[config.mk]
export PLATFORM = asap7
export DESIGN_NAME = montgomery_mul_serial
export DESIGN_NICKNAME = d
export VERILOG_FILES = /design/src/rtl/montgomery_mul_serial.sv
export SDC_FILE = /design/constraint.sdc
export NUM_CORES = 1
export LEC_CHECK = 0
export ABC_CLOCK_PERIOD_IN_PS = 750
export BUFFER_PORTS_ARGS = -buffer_cell BUFx2_ASAP7_75t_R
export CORE_MARGIN = 1.5
export CORE_UTILIZATION = 55
export CORNER = BC
export DETAILED_ROUTE_END_ITERATION = 10
export PLACE_DENSITY = 0.87
export SKIP_CTS_REPAIR_TIMING = 1
export SYNTH_ARGS = -nofsm -noshare
export SYNTH_HDL_FRONTEND = slang
export SYNTH_SLANG_ARGS = --single-unit
[constraint.sdc]
# times in ps, capacitances in fF
create_clock -name clk_i -period 750 [get_ports clk_i]
set_clock_uncertainty 20 [all_clocks]
set_input_delay 150 -clock clk_i [delete_from_list [all_inputs] [get_ports clk_i]]
set_output_delay 150 -clock clk_i [all_outputs]
set_load 1 [all_outputs]
[src/rtl/montgomery_mul_serial.sv]
// Bit-serial radix-2 Montgomery multiplier: result = a*b*2^-WIDTH mod m.
// One iteration per cycle over the bits of a, then a single conditional subtraction.
module montgomery_mul_serial #(
    parameter int WIDTH = 64
) (
    input  logic             clk_i,
    input  logic             rst_i,
    input  logic             start_i,
    input  logic             mode_i,
    input  logic [WIDTH-1:0] a_i,
    input  logic [WIDTH-1:0] b_i,
    input  logic [WIDTH-1:0] m_i,
    output logic             busy_o,
    output logic             valid_o,
    output logic             error_o,
    output logic [WIDTH-1:0] result_o
);

    localparam int CW = $clog2(WIDTH);
    localparam int SW = WIDTH + 2;

    typedef enum logic [1:0] {
        IDLE  = 2'd0,
        RUN   = 2'd1,
        FINAL = 2'd2
    } state_t;

    state_t state;
    state_t state_next;

    logic [WIDTH-1:0] a_q;
    logic [WIDTH-1:0] b_q;
    logic [WIDTH-1:0] m_q;
    logic [SW-1:0]    s_q;
    logic [CW-1:0]    cnt_q;
    logic             err_q;

    logic             last_iter;
    logic [SW-1:0]    s_add;
    logic [SW-1:0]    s_red;
    logic [SW-1:0]    s_next_iter;
    logic             s_ge_m;
    logic [WIDTH-1:0] s_sub;
    logic [WIDTH-1:0] final_result;

    // a is shifted right each iteration, so its bit 0 is always the current a[i].
    always_comb begin
        last_iter    = (cnt_q == CW'(WIDTH - 1));
        s_add        = s_q + (a_q[0] ? {2'b00, b_q} : {SW{1'b0}});
        s_red        = s_add[0] ? (s_add + {2'b00, m_q}) : s_add;
        s_next_iter  = s_red >> 1;
        s_ge_m       = (s_q >= {2'b00, m_q});
        s_sub        = s_q[WIDTH-1:0] - m_q;
        final_result = err_q ? {WIDTH{1'b0}}
                             : (s_ge_m ? s_sub : s_q[WIDTH-1:0]);
    end

    always_comb begin
        state_next = state;
        case (state)
            IDLE:    if (start_i) state_next = m_i[0] ? RUN : FINAL;
            RUN:     if (last_iter) state_next = FINAL;
            FINAL:   state_next = IDLE;
            default: state_next = IDLE;
        endcase
    end

    always_ff @(posedge clk_i or posedge rst_i) begin
        if (rst_i) begin
            state  <= IDLE;
            busy_o <= 1'b0;
        end else begin
            state  <= state_next;
            busy_o <= (state_next != IDLE);
        end
    end

    // Operands are captured only on acceptance, so input changes mid-operation are harmless.
    always_ff @(posedge clk_i or posedge rst_i) begin
        if (rst_i) begin
            a_q      <= '0;
            b_q      <= '0;
            m_q      <= '0;
            s_q      <= '0;
            cnt_q    <= '0;
            err_q    <= 1'b0;
            result_o <= '0;
            valid_o  <= 1'b0;
            error_o  <= 1'b0;
        end else begin
            valid_o <= 1'b0;
            error_o <= 1'b0;
            case (state)
                IDLE: begin
                    if (start_i) begin
                        a_q   <= a_i;
                        b_q   <= mode_i ? WIDTH'(1) : b_i;
                        m_q   <= m_i;
                        s_q   <= '0;
                        cnt_q <= '0;
                        err_q <= ~m_i[0];
                    end
                end
                RUN: begin
                    s_q   <= s_next_iter;
                    a_q   <= a_q >> 1;
                    cnt_q <= cnt_q + 1'b1;
                end
                FINAL: begin
                    result_o <= final_result;
                    valid_o  <= 1'b1;
                    error_o  <= err_q;
                end
                default: begin
                    valid_o <= 1'b0;
                end
            endcase
        end
    end

endmodule
==> key figures, run 1 <==
Outcome
  – Status: finished, violations left
  – Failing checks: slew limit

STA
  – TNS Setup: 0 ps
  – Final setup vio count: 0
  – Final hold vios: 0
  – Slew Limit Headroom: -2.558%
  – Tmin final: 737.7 ps
  – Pins Over Slew Limit: 32
  – RSZ-0062 raised after global routing: false
  – Worst slew pin tran: 328.2 ps
  – Fmax: 1356 MHz
  – Final period util: 98.36%
  – Worst Hold Slack: 17.53 ps

CTS
  – Clock Path Buffers: 3
  – Clock Tree Root: BUFx8
  – Clock buffer count from CTS: 21
  – CTS H-tree lvls: 1
  – Num Clock Sinks: 333
  – Worst-Skew Late Latency: 77 ps
  – CTS clock-pin slew for the worst setup and hold paths: 14 ps
  – CTS tree: built

Floorplanning
  – Initial Util: 55.50%
  – Die Footprint: 1175 sq um
  – Core area: 969.1 sq um
  – FP Rows: 115
  – Die Width: 34.27 um
  – Chip Height: 34.27 um
  – Ports: 263

Cells and area
  – Final Util: 58.73%
  – Register area: 126.2 sq um
  – Fin area: 569.2 sq um
  – Commonest cells after routing, fill and taps aside: XNOR2x2, INVx1, DFFASRHQNx1, TIEHIx1, AO21x1
  – Footprint of the multi-input gates: 371.2 sq um
  – Fillers: 4926
  – Area Overhead vs Synth: 5.828%
  – Commonest non-fill, non-tap cell in the layout: XNOR2x2
  – Nets: 4790
  – Share of cells above drive strength 1: 39.34%
  – # diodes: 0

Setup path
  – Worst setup EP type: register
  – WS Path Type: reg -> reg
  – Crit path launch type: register
  – Reg2reg setup slack: 12 ps
  – CP Max Fanout: 101
  – Crit path arrival time: 775 ps
  – Required @ worst endpoint: 787 ps

Drt
  – DRC Markers: 0
  – M2 wire length: 4571 um
  – Routed WL: 14600 um
  – Vias per cell: 8.953
  – Detail Route Antenna Nets: 0
  – DRT Pass-1 Iters: 6
  – DRT iter0 DRCs: 1418
  – Routed length per placed instance: 2.983 um
  – Total number of vias: 43799
  – WL M3: 6871 um
  – M4 wire length: 2338 um

Yosys
  – Synth Register Bits: 333
  – Ys flop type: DFFASRHQNx1
  – Post-synth ARST share: 100.0%
  – Cell area after synthesis: 537.8 sq um
  – Syn Inst Count: 4252
  – Register area share after synthesis: 23.47%
  – Yosys warning total: 1
  – Synthesized area per cell: 0.1265 sq um
  – Synth cell types: 48

Pwr
  – Pwr Density: 16270 nW/um^2
  – Worst IR Drop VDD: 0.005824 V
  – Pleak: 0.3526 uW

Place
  – DP HPWL: 11350 um
  – GP Congestion: 0.6684
  – Post-place instance area: 559.8 sq um
  – PortBufs: 262

Flow run
  – Max-cap viol count: 0

Hold path
  – Min-Delay Path Class: reg -> reg

Global route
  – Vias in the first global route: 37395
  – Total congestion overflow: 0
  – Largest net degree at the start of global routing: 113
  – Total GRT Usage: 14.12%
  – First-pass GRT wire length: 21440 um
==> sequential cells by signal (all words and copies together) (netlist names) <==
| signal | cells |
|---|---|
| valid_o | 1 |
| state | 2 |
| error_o | 1 |
| result_o | 64 |
| a_q | 64 |
| m_q | 64 |
| busy_o | 1 |
| b_q | 64 |
| cnt_q | 6 |
| err_q | 1 |
| s_q | 65 |
==> cell type report <==
class                           count  share of cell area, %
Inverter                          389                  3.007
Sequential cell                   333                  22.18
Timing Repair Buffer              291                  3.914
Clock buffer                       31                  1.401
Multi-Input combinational cell   3220                  65.22
Tie cell                          333                  2.559
Tap cell                          288                  1.475
Clock inverter                      7                 0.2459
==> cells by family (layout without fill, tap and decap cells) <==
family	Yosys count	after routing	synth area share [%]
xor+xnor	459	459	13.70
compound gates	1178	1178	26.63
fa+ha+maj	167	167	4.142
other cells	1	333	0.008133
flops	333	333	23.47
simple gates	1416	1416	24.52
buf+inv	698	718	7.525
==> worst max-delay path, stage by stage, from the launching register on <==
cell and delay, ps:
DFFASRHQNx1 50, BUFx6f 24, BUFx6f 25, OR4x1 66
AO33x2 41, AO211x2 26, AND3x1 19, OA211x2 29
AO211x2 24, XNOR2x1 24, OR5x1 38, OR2x2 18
OA33x2 24, OA211x2 31, OA21x2 23, OR5x1 26
OA211x2 27, XOR2x2 25, AND2x4 14, XNOR2x1 15
AO32x1 18
==> stage by stage <==
step	power [uW]	instances	setup slack (ps)
6_report	9259	4892	12.27
5_1_grt	9475	4892	47.56
4_1_cts	9135	4892	81.51
3_5_place_dp	8546	4854	88.86
3_3_place_gp	8485	4854	93.14
2_1_floorplan	7922	4584	2.219
==> cells in the mapped netlist (all sizes together), types with 23 or more instances <==
cell type	instances	area, sq um
OAI21	53	6.182
AO211	31	7.232
AND2	220	19.30
OR5	54	6.299
OA21	232	23.68
NAND3	23	3.689
AOI21	89	10.38
AOI22	64	9.331
OR4	96	9.798
INV	389	17.01
AO32	66	7.698
OR3	180	15.76
AND3	176	15.40
NAND2	196	17.15
NOR3	24	3.849
AO22	73	9.579
XNOR2	424	68.06
NOR2	124	10.85
AO221	29	4.228
MAJ	162	21.26
AND4	73	7.450
AO33	25	3.645
XOR2	35	5.613
BUF	309	23.46
DFFASRHQN	333	126.2
OA211	49	5.715
AO21	297	26.00
OR2	233	20.38
OAI22	78	11.37
==> power by group <==
group / leakage, uW / switching (uW) / internal [uW]
clock: 0.00851 / 271 / 306
combinational: 0.306 / 3240 / 3720
sequential: 0.0378 / 628 / 1090
==> worst paths after layout <==
kind / from / endpoint / cells after the start
worst max-delay path: a_q[0] / s_q[57] / 20
worst min-delay path: a_q[15] / a_q[15] / 1
worst max register to register: a_q[0] / s_q[57] / 20
worst min register to register: a_q[15] / a_q[15] / 1
max in group asynchronous: rst_i / result_o[20] / 3
min in group asynchronous: rst_i / result_o[58] / 2
==> metal layers <==
| layer | GRT usage (%) | vias up | part of all wire [%] |
|---|---|---|---|
| M7 | 0.01412 | - | 0.014 |
| M6 | 0.06750 | 2 | 0.12 |
| M5 | 4.621 | 16 | 5.4 |
| M4 | 4.004 | 506 | 16 |
| M3 | 27.91 | 4290 | 47 |
| M2 | 32.48 | 23610 | 31 |
| M1 | - | 15375 | - |
(Power assumes the default switching activity.)
==> run 2, diff against run 1 <==
Settings changed: CAP_MARGIN set to 20, CORE_ASPECT_RATIO set to 0.7, SETUP_SLACK_MARGIN set to 15.0.
==> run 2 against run 1 <==
The run still ends with slew limit unresolved; sequential share of layout area is 0.14 points higher; fmax grew 1.3%; utilization down 0.24 points; worst hold slack better by 0.20 ps; clock power shrank 12%; die area increased by 0.25%; combinational power barely moved; cell area fell by 0.61%; sequential power about the same.
==> key figures, run 2 (synthesized netlist as in run 1, its figures left out) <==
Outcome
  – Status: finished, violations left
  – Failing checks: slew limit

CTS
  – CTS H-tree lvls: 1
  – Clock Tree Root: BUFx8
  – CTS clock-pin slew for the worst setup and hold paths: 17 ps
  – Clock Path Buffers: 3
  – Worst-Skew Late Latency: 76 ps
  – Num Clock Sinks: 333
  – Clock buffer count from CTS: 19
  – CTS tree: built

Setup path
  – Reg2reg setup slack: 22 ps
  – Crit path arrival time: 761 ps
  – Worst path cell trace: BUFx6f > BUFx6f > OR5x1 > AO33x2 > AOI211x1 > OR5x1 > OR3x1 > AND4x1 > XNOR2x2 > OR5x1 > OR4x1 > OR3x1 > OA22x2 > AO21x1 > AO31x2 > AO21x1 > AND3x1 > OAI21x1 > XNOR2x2 > OAI22x1
  – Most used cell, CP: OR5x1
  – Max stage delay on crit path: 57 ps
  – Worst setup EP type: register
  – Worst path slowest cell: BUFx6f
  – CP Max Fanout: 88
  – Required @ worst endpoint: 783 ps
  – Crit path launch type: register
  – WS Path Type: reg -> reg

STA
  – RSZ-0062 raised after global routing: false
  – Fmax: 1373 MHz
  – Pins Over Slew Limit: 4
  – Final hold vios: 0
  – TNS Setup: 0 ps
  – Worst Hold Slack: 17.72 ps
  – Final setup vio count: 0
  – Slew Limit Headroom: -0.4487%
  – Final period util: 97.11%
  – Tmin final: 728.3 ps
  – Worst slew pin tran: 321.4 ps

Cells and area
  – Fin area: 565.7 sq um
  – Top reg by flops: s_q
  – Final Util: 58.49%
  – Share of cells above drive strength 1: 39.24%
  – Nets: 4786
  – Commonest cells after routing, fill and taps aside: XNOR2x2, INVx1, DFFASRHQNx1, TIEHIx1, AO21x1
  – # diodes: 0
  – Commonest non-fill, non-tap cell in the layout: XNOR2x2
  – Largest register FFs: 65
  – Fin cells: 4838
  – Area Overhead vs Synth: 5.183%

Drt
  – Total number of vias: 44519
  – Detail Route Antenna Nets: 0
  – Routed WL: 14910 um
  – Vias per cell: 9.202
  – Routed length per placed instance: 3.081 um
  – DRT Pass-1 Iters: 5
  – DRT iter0 DRCs: 1410
  – DRC Markers: 0

Flow run
  – Max-cap viol count: 0

Floorplanning
  – FP Rows: 96
  – Die Footprint: 1177 sq um
  – Ports: 263
  – Die Width: 40.38 um
  – Chip Height: 29.16 um
  – Initial Util: 55.61%
  – Core area: 967.2 sq um

Global route
  – Total congestion overflow: 0
  – Vias in the first global route: 37595
  – First-pass GRT wire length: 21630 um
  – Total GRT Usage: 14.36%
  – Largest net degree at the start of global routing: 123

Place
  – PortBufs: 262
  – DP HPWL: 11680 um
  – Placed instance count: 4805
  – Post-place instance area: 558.4 sq um
  – GP Congestion: 0.6859

Pwr
  – Pleak: 0.3511 uW
  – Worst IR Drop VDD: 0.005122 V
  – Pwr Density: 16290 nW/um^2

Hold path
  – Min-Delay Path Class: reg -> reg
## run 2: layout make-up
| type | instances | area (sq um) |
|---|---|---|
| Fill cell | 4754 | 401.5 |
| Clock buffer | 25 | 6.619 |
| Multi-Input combinational cell | 3220 | 371.2 |
| Timing Repair Buffer | 289 | 22.28 |
| Tie cell | 333 | 14.57 |
| Inverter | 389 | 17.12 |
| Sequential cell | 333 | 126.2 |
| Clock inverter | 8 | 0.6561 |
| Tap cell | 241 | 7.028 |
## run 2: critical path, delay by kind of cell (launching register included)
kind                   cells  cell delay, ps
buffers and inverters      2              84
AND/OR/NAND/NOR            8             231
XOR/XNOR                   2              63
AO/OA/AOI/OAI              8             168
flip-flops                 1              47
## run 2: metrics by stage
stage / total power [uW] / worst slack, ps
final: 9214 / 21.68
after global routing: 9412 / 46.75
after CTS: 9068 / 76.24
after detailed placement: 8550 / 79.56
after global placement: 8481 / 87.30
after floorplan: 7925 / 15.25
## run 2: final timing paths
check	cells after the start	from	endpoint
max in group asynchronous	3	rst_i	m_q[44]
min in group asynchronous	2	rst_i	result_o[7]
worst min register to register	1	a_q[19]	a_q[19]
worst max-delay path	20	a_q[0]	s_q[62]
worst min-delay path	1	a_q[19]	a_q[19]
worst max register to register	20	a_q[0]	s_q[62]
## run 2: layer usage
layer	GRT usage, %	up-vias	wire length (um)
M1	-	15366	-
M2	34.99	23796	4853
M3	25.80	4832	6432
M4	6.990	494	2985
M5	3.278	29	611
M6	0	2	23
M7	0	-	0
## run 2: report_power, final
part	internal (uW)	switching, uW
combinational	3720	3250
clock	253	257
sequential	1090	643
==> run 3, diff against run 2 <==
Settings changed: ABC_CLOCK_PERIOD_IN_PS 750 to 738, PLACE_DENSITY 0.87 to 0.84.
Clock period 750 ps to 738 ps, I/O delays scaled along.
==> run 3 against run 2 <==
The run ends with slew limit, setup timing unresolved; critical path type unchanged; critical path depth did not move; setup slack got worse by 63 ps; clock-buffer cell count rose by 4; sequential power barely moved; clock power rose by 11%; global-route usage barely moved; worst hold slack barely moved.
==> key figures, run 3 (synthesized netlist as in run 1, its figures left out) <==
CTS
  – Worst-Skew Late Latency: 84 ps
  – CTS clock-pin slew for the worst setup and hold paths: 17 ps
  – CTS tree: built
  – Num Clock Sinks: 333
  – Clock Path Buffers: 3
  – Clock buffer count from CTS: 20
  – Clock Tree Root: BUFx8
  – CTS H-tree lvls: 1

Pwr
  – Worst IR Drop VDD: 0.006651 V
  – Pwr Density: 16600 nW/um^2
  – Pwr Total: 9429 uW
  – Pleak: 0.3530 uW

Drt
  – DRC Markers: 0
  – Detail Route Antenna Nets: 0
  – M2 wire length: 4977 um
  – Total number of vias: 44349
  – Uppermost routed layer: M6
  – WL M3: 6358 um
  – Routed WL: 14810 um
  – Vias per cell: 9.146
  – M4 wire length: 2927 um
  – DRT iter0 DRCs: 1360
  – DRT Pass-1 Iters: 6
  – Routed length per placed instance: 3.054 um

Cells and area
  – Commonest non-fill, non-tap cell in the layout: XNOR2x2
  – Final Util: 58.73%
  – Share of cells above drive strength 1: 39.41%
  – Top reg by flops: s_q
  – Fillers: 4877
  – Commonest cells after routing, fill and taps aside: XNOR2x2, INVx1, DFFASRHQNx1, TIEHIx1, AO21x1
  – Nets: 4795
  – Area Overhead vs Synth: 5.619%
  – Largest register FFs: 65
  – # diodes: 0
  – Fin cells: 4849

Setup path
  – Crit path arrival time: 817 ps
  – Required @ worst endpoint: 775 ps
  – Worst setup EP type: register
  – CP Max Fanout: 136
  – Crit path launch type: register
  – WS Path Type: reg -> reg

STA
  – Final period util: 105.7%
  – Final setup vio count: 15
  – Slew Limit Headroom: -43.28%
  – Worst slew pin tran: 458.5 ps
  – Final Worst Setup Slack: -41.76 ps
  – Pins Over Slew Limit: 92
  – Final hold vios: 0
  – RSZ-0062 raised after global routing: false
  – Fmax: 1282 MHz
  – Tmin final: 779.8 ps

Place
  – DP HPWL: 11610 um
  – PortBufs: 262
  – GP Congestion: 0.6649
  – DP Worst Slack: 66.62 ps
  – Placed instance count: 4810

Global route
  – Vias in the first global route: 37074
  – Total GRT Usage: 14.32%
  – Largest net degree at the start of global routing: 137
  – First-pass GRT wire length: 21560 um
  – Total congestion overflow: 0

Floorplanning
  – Core area: 967.2 sq um
  – Initial Util: 55.61%
  – Ports: 263
  – Chip Height: 29.16 um
  – Die Width: 40.38 um
  – Die Footprint: 1177 sq um
  – FP Rows: 96

Outcome
  – Status: finished, violations left
  – Failing checks: slew limit, setup timing

Hold path
  – Min-Delay Path Class: reg -> reg

Flow run
  – Max-cap viol count: 0
==> run 3: changes by cell type in the layout (fill, tap and decap cells not counted), sizes merged <==
cell	delta
CKINVDC	+2
INV	-3
BUF	+12
==> run 3: final cells by class <==
| class | count | area (sq um) | area share [%] |
|---|---|---|---|
| Sequential cell | 333 | 126.2 | 22.22 |
| Tie cell | 333 | 14.57 | 2.564 |
| Timing Repair Buffer | 297 | 23.09 | 4.065 |
| Clock inverter | 7 | 1.137 | 0.2002 |
| Clock buffer | 29 | 7.611 | 1.340 |
| Multi-Input combinational cell | 3220 | 371.3 | 65.36 |
| Inverter | 389 | 17.12 | 3.013 |
| Tap cell | 241 | 7.028 | 1.237 |
==> run 3: where the power goes <==
part           internal (uW)  leakage (uW)  switching (uW)
combinational           3810         0.307            3300
clock                    297       0.00804             271
sequential              1110        0.0378             637
==> run 3: final timing paths <==
check | slack, ps | startpoint | depth (start not counted) | endpoint
worst max-delay path | -42 | a_q[0] | 20 | s_q[57]
worst min-delay path | 18 | a_q[9] | 1 | a_q[9]
worst max register to register | -42 | a_q[0] | 20 | s_q[57]
worst min register to register | 18 | a_q[9] | 1 | a_q[9]
max in group asynchronous | 429 | rst_i | 3 | result_o[32]
min in group asynchronous | 76 | rst_i | 2 | a_q[16]
==> run 3: metrics by stage <==
step	setup TNS, ps	hold WS, ps	cell area (sq um)
3_3_place_gp	0	17.19	559.0
4_1_cts	0	17.79	567.7
2_1_floorplan	0	16.29	553.0
3_5_place_dp	0	17.65	559.0
5_1_grt	0	18.47	568.1
6_report	-325.6	17.73	568.1
==> run 3: critical path, stage by stage, from the launching register on <==
cell and delay [ps]:
DFFASRHQNx1 44, BUFx6f 18, BUFx24 23, OR4x1 79, AO33x2 41, AO211x2 25, AND3x1 19, OA211x2 28
AO211x2 24, XNOR2x1 23, OR5x1 38, OR2x2 19, OA33x2 24, OA211x2 32, OA21x2 24, OR5x1 26
OA211x2 26, XOR2x2 25, AND2x4 14, XNOR2x1 15, AO32x1 18
==> run 3: metal layers <==
metal,global-route usage [%],vias to the layer above
M1,-,15386
M3,25.48,4691
M6,0,0
M5,2.997,13
M2,36.19,23814
M7,0,-
M4,6.196,445
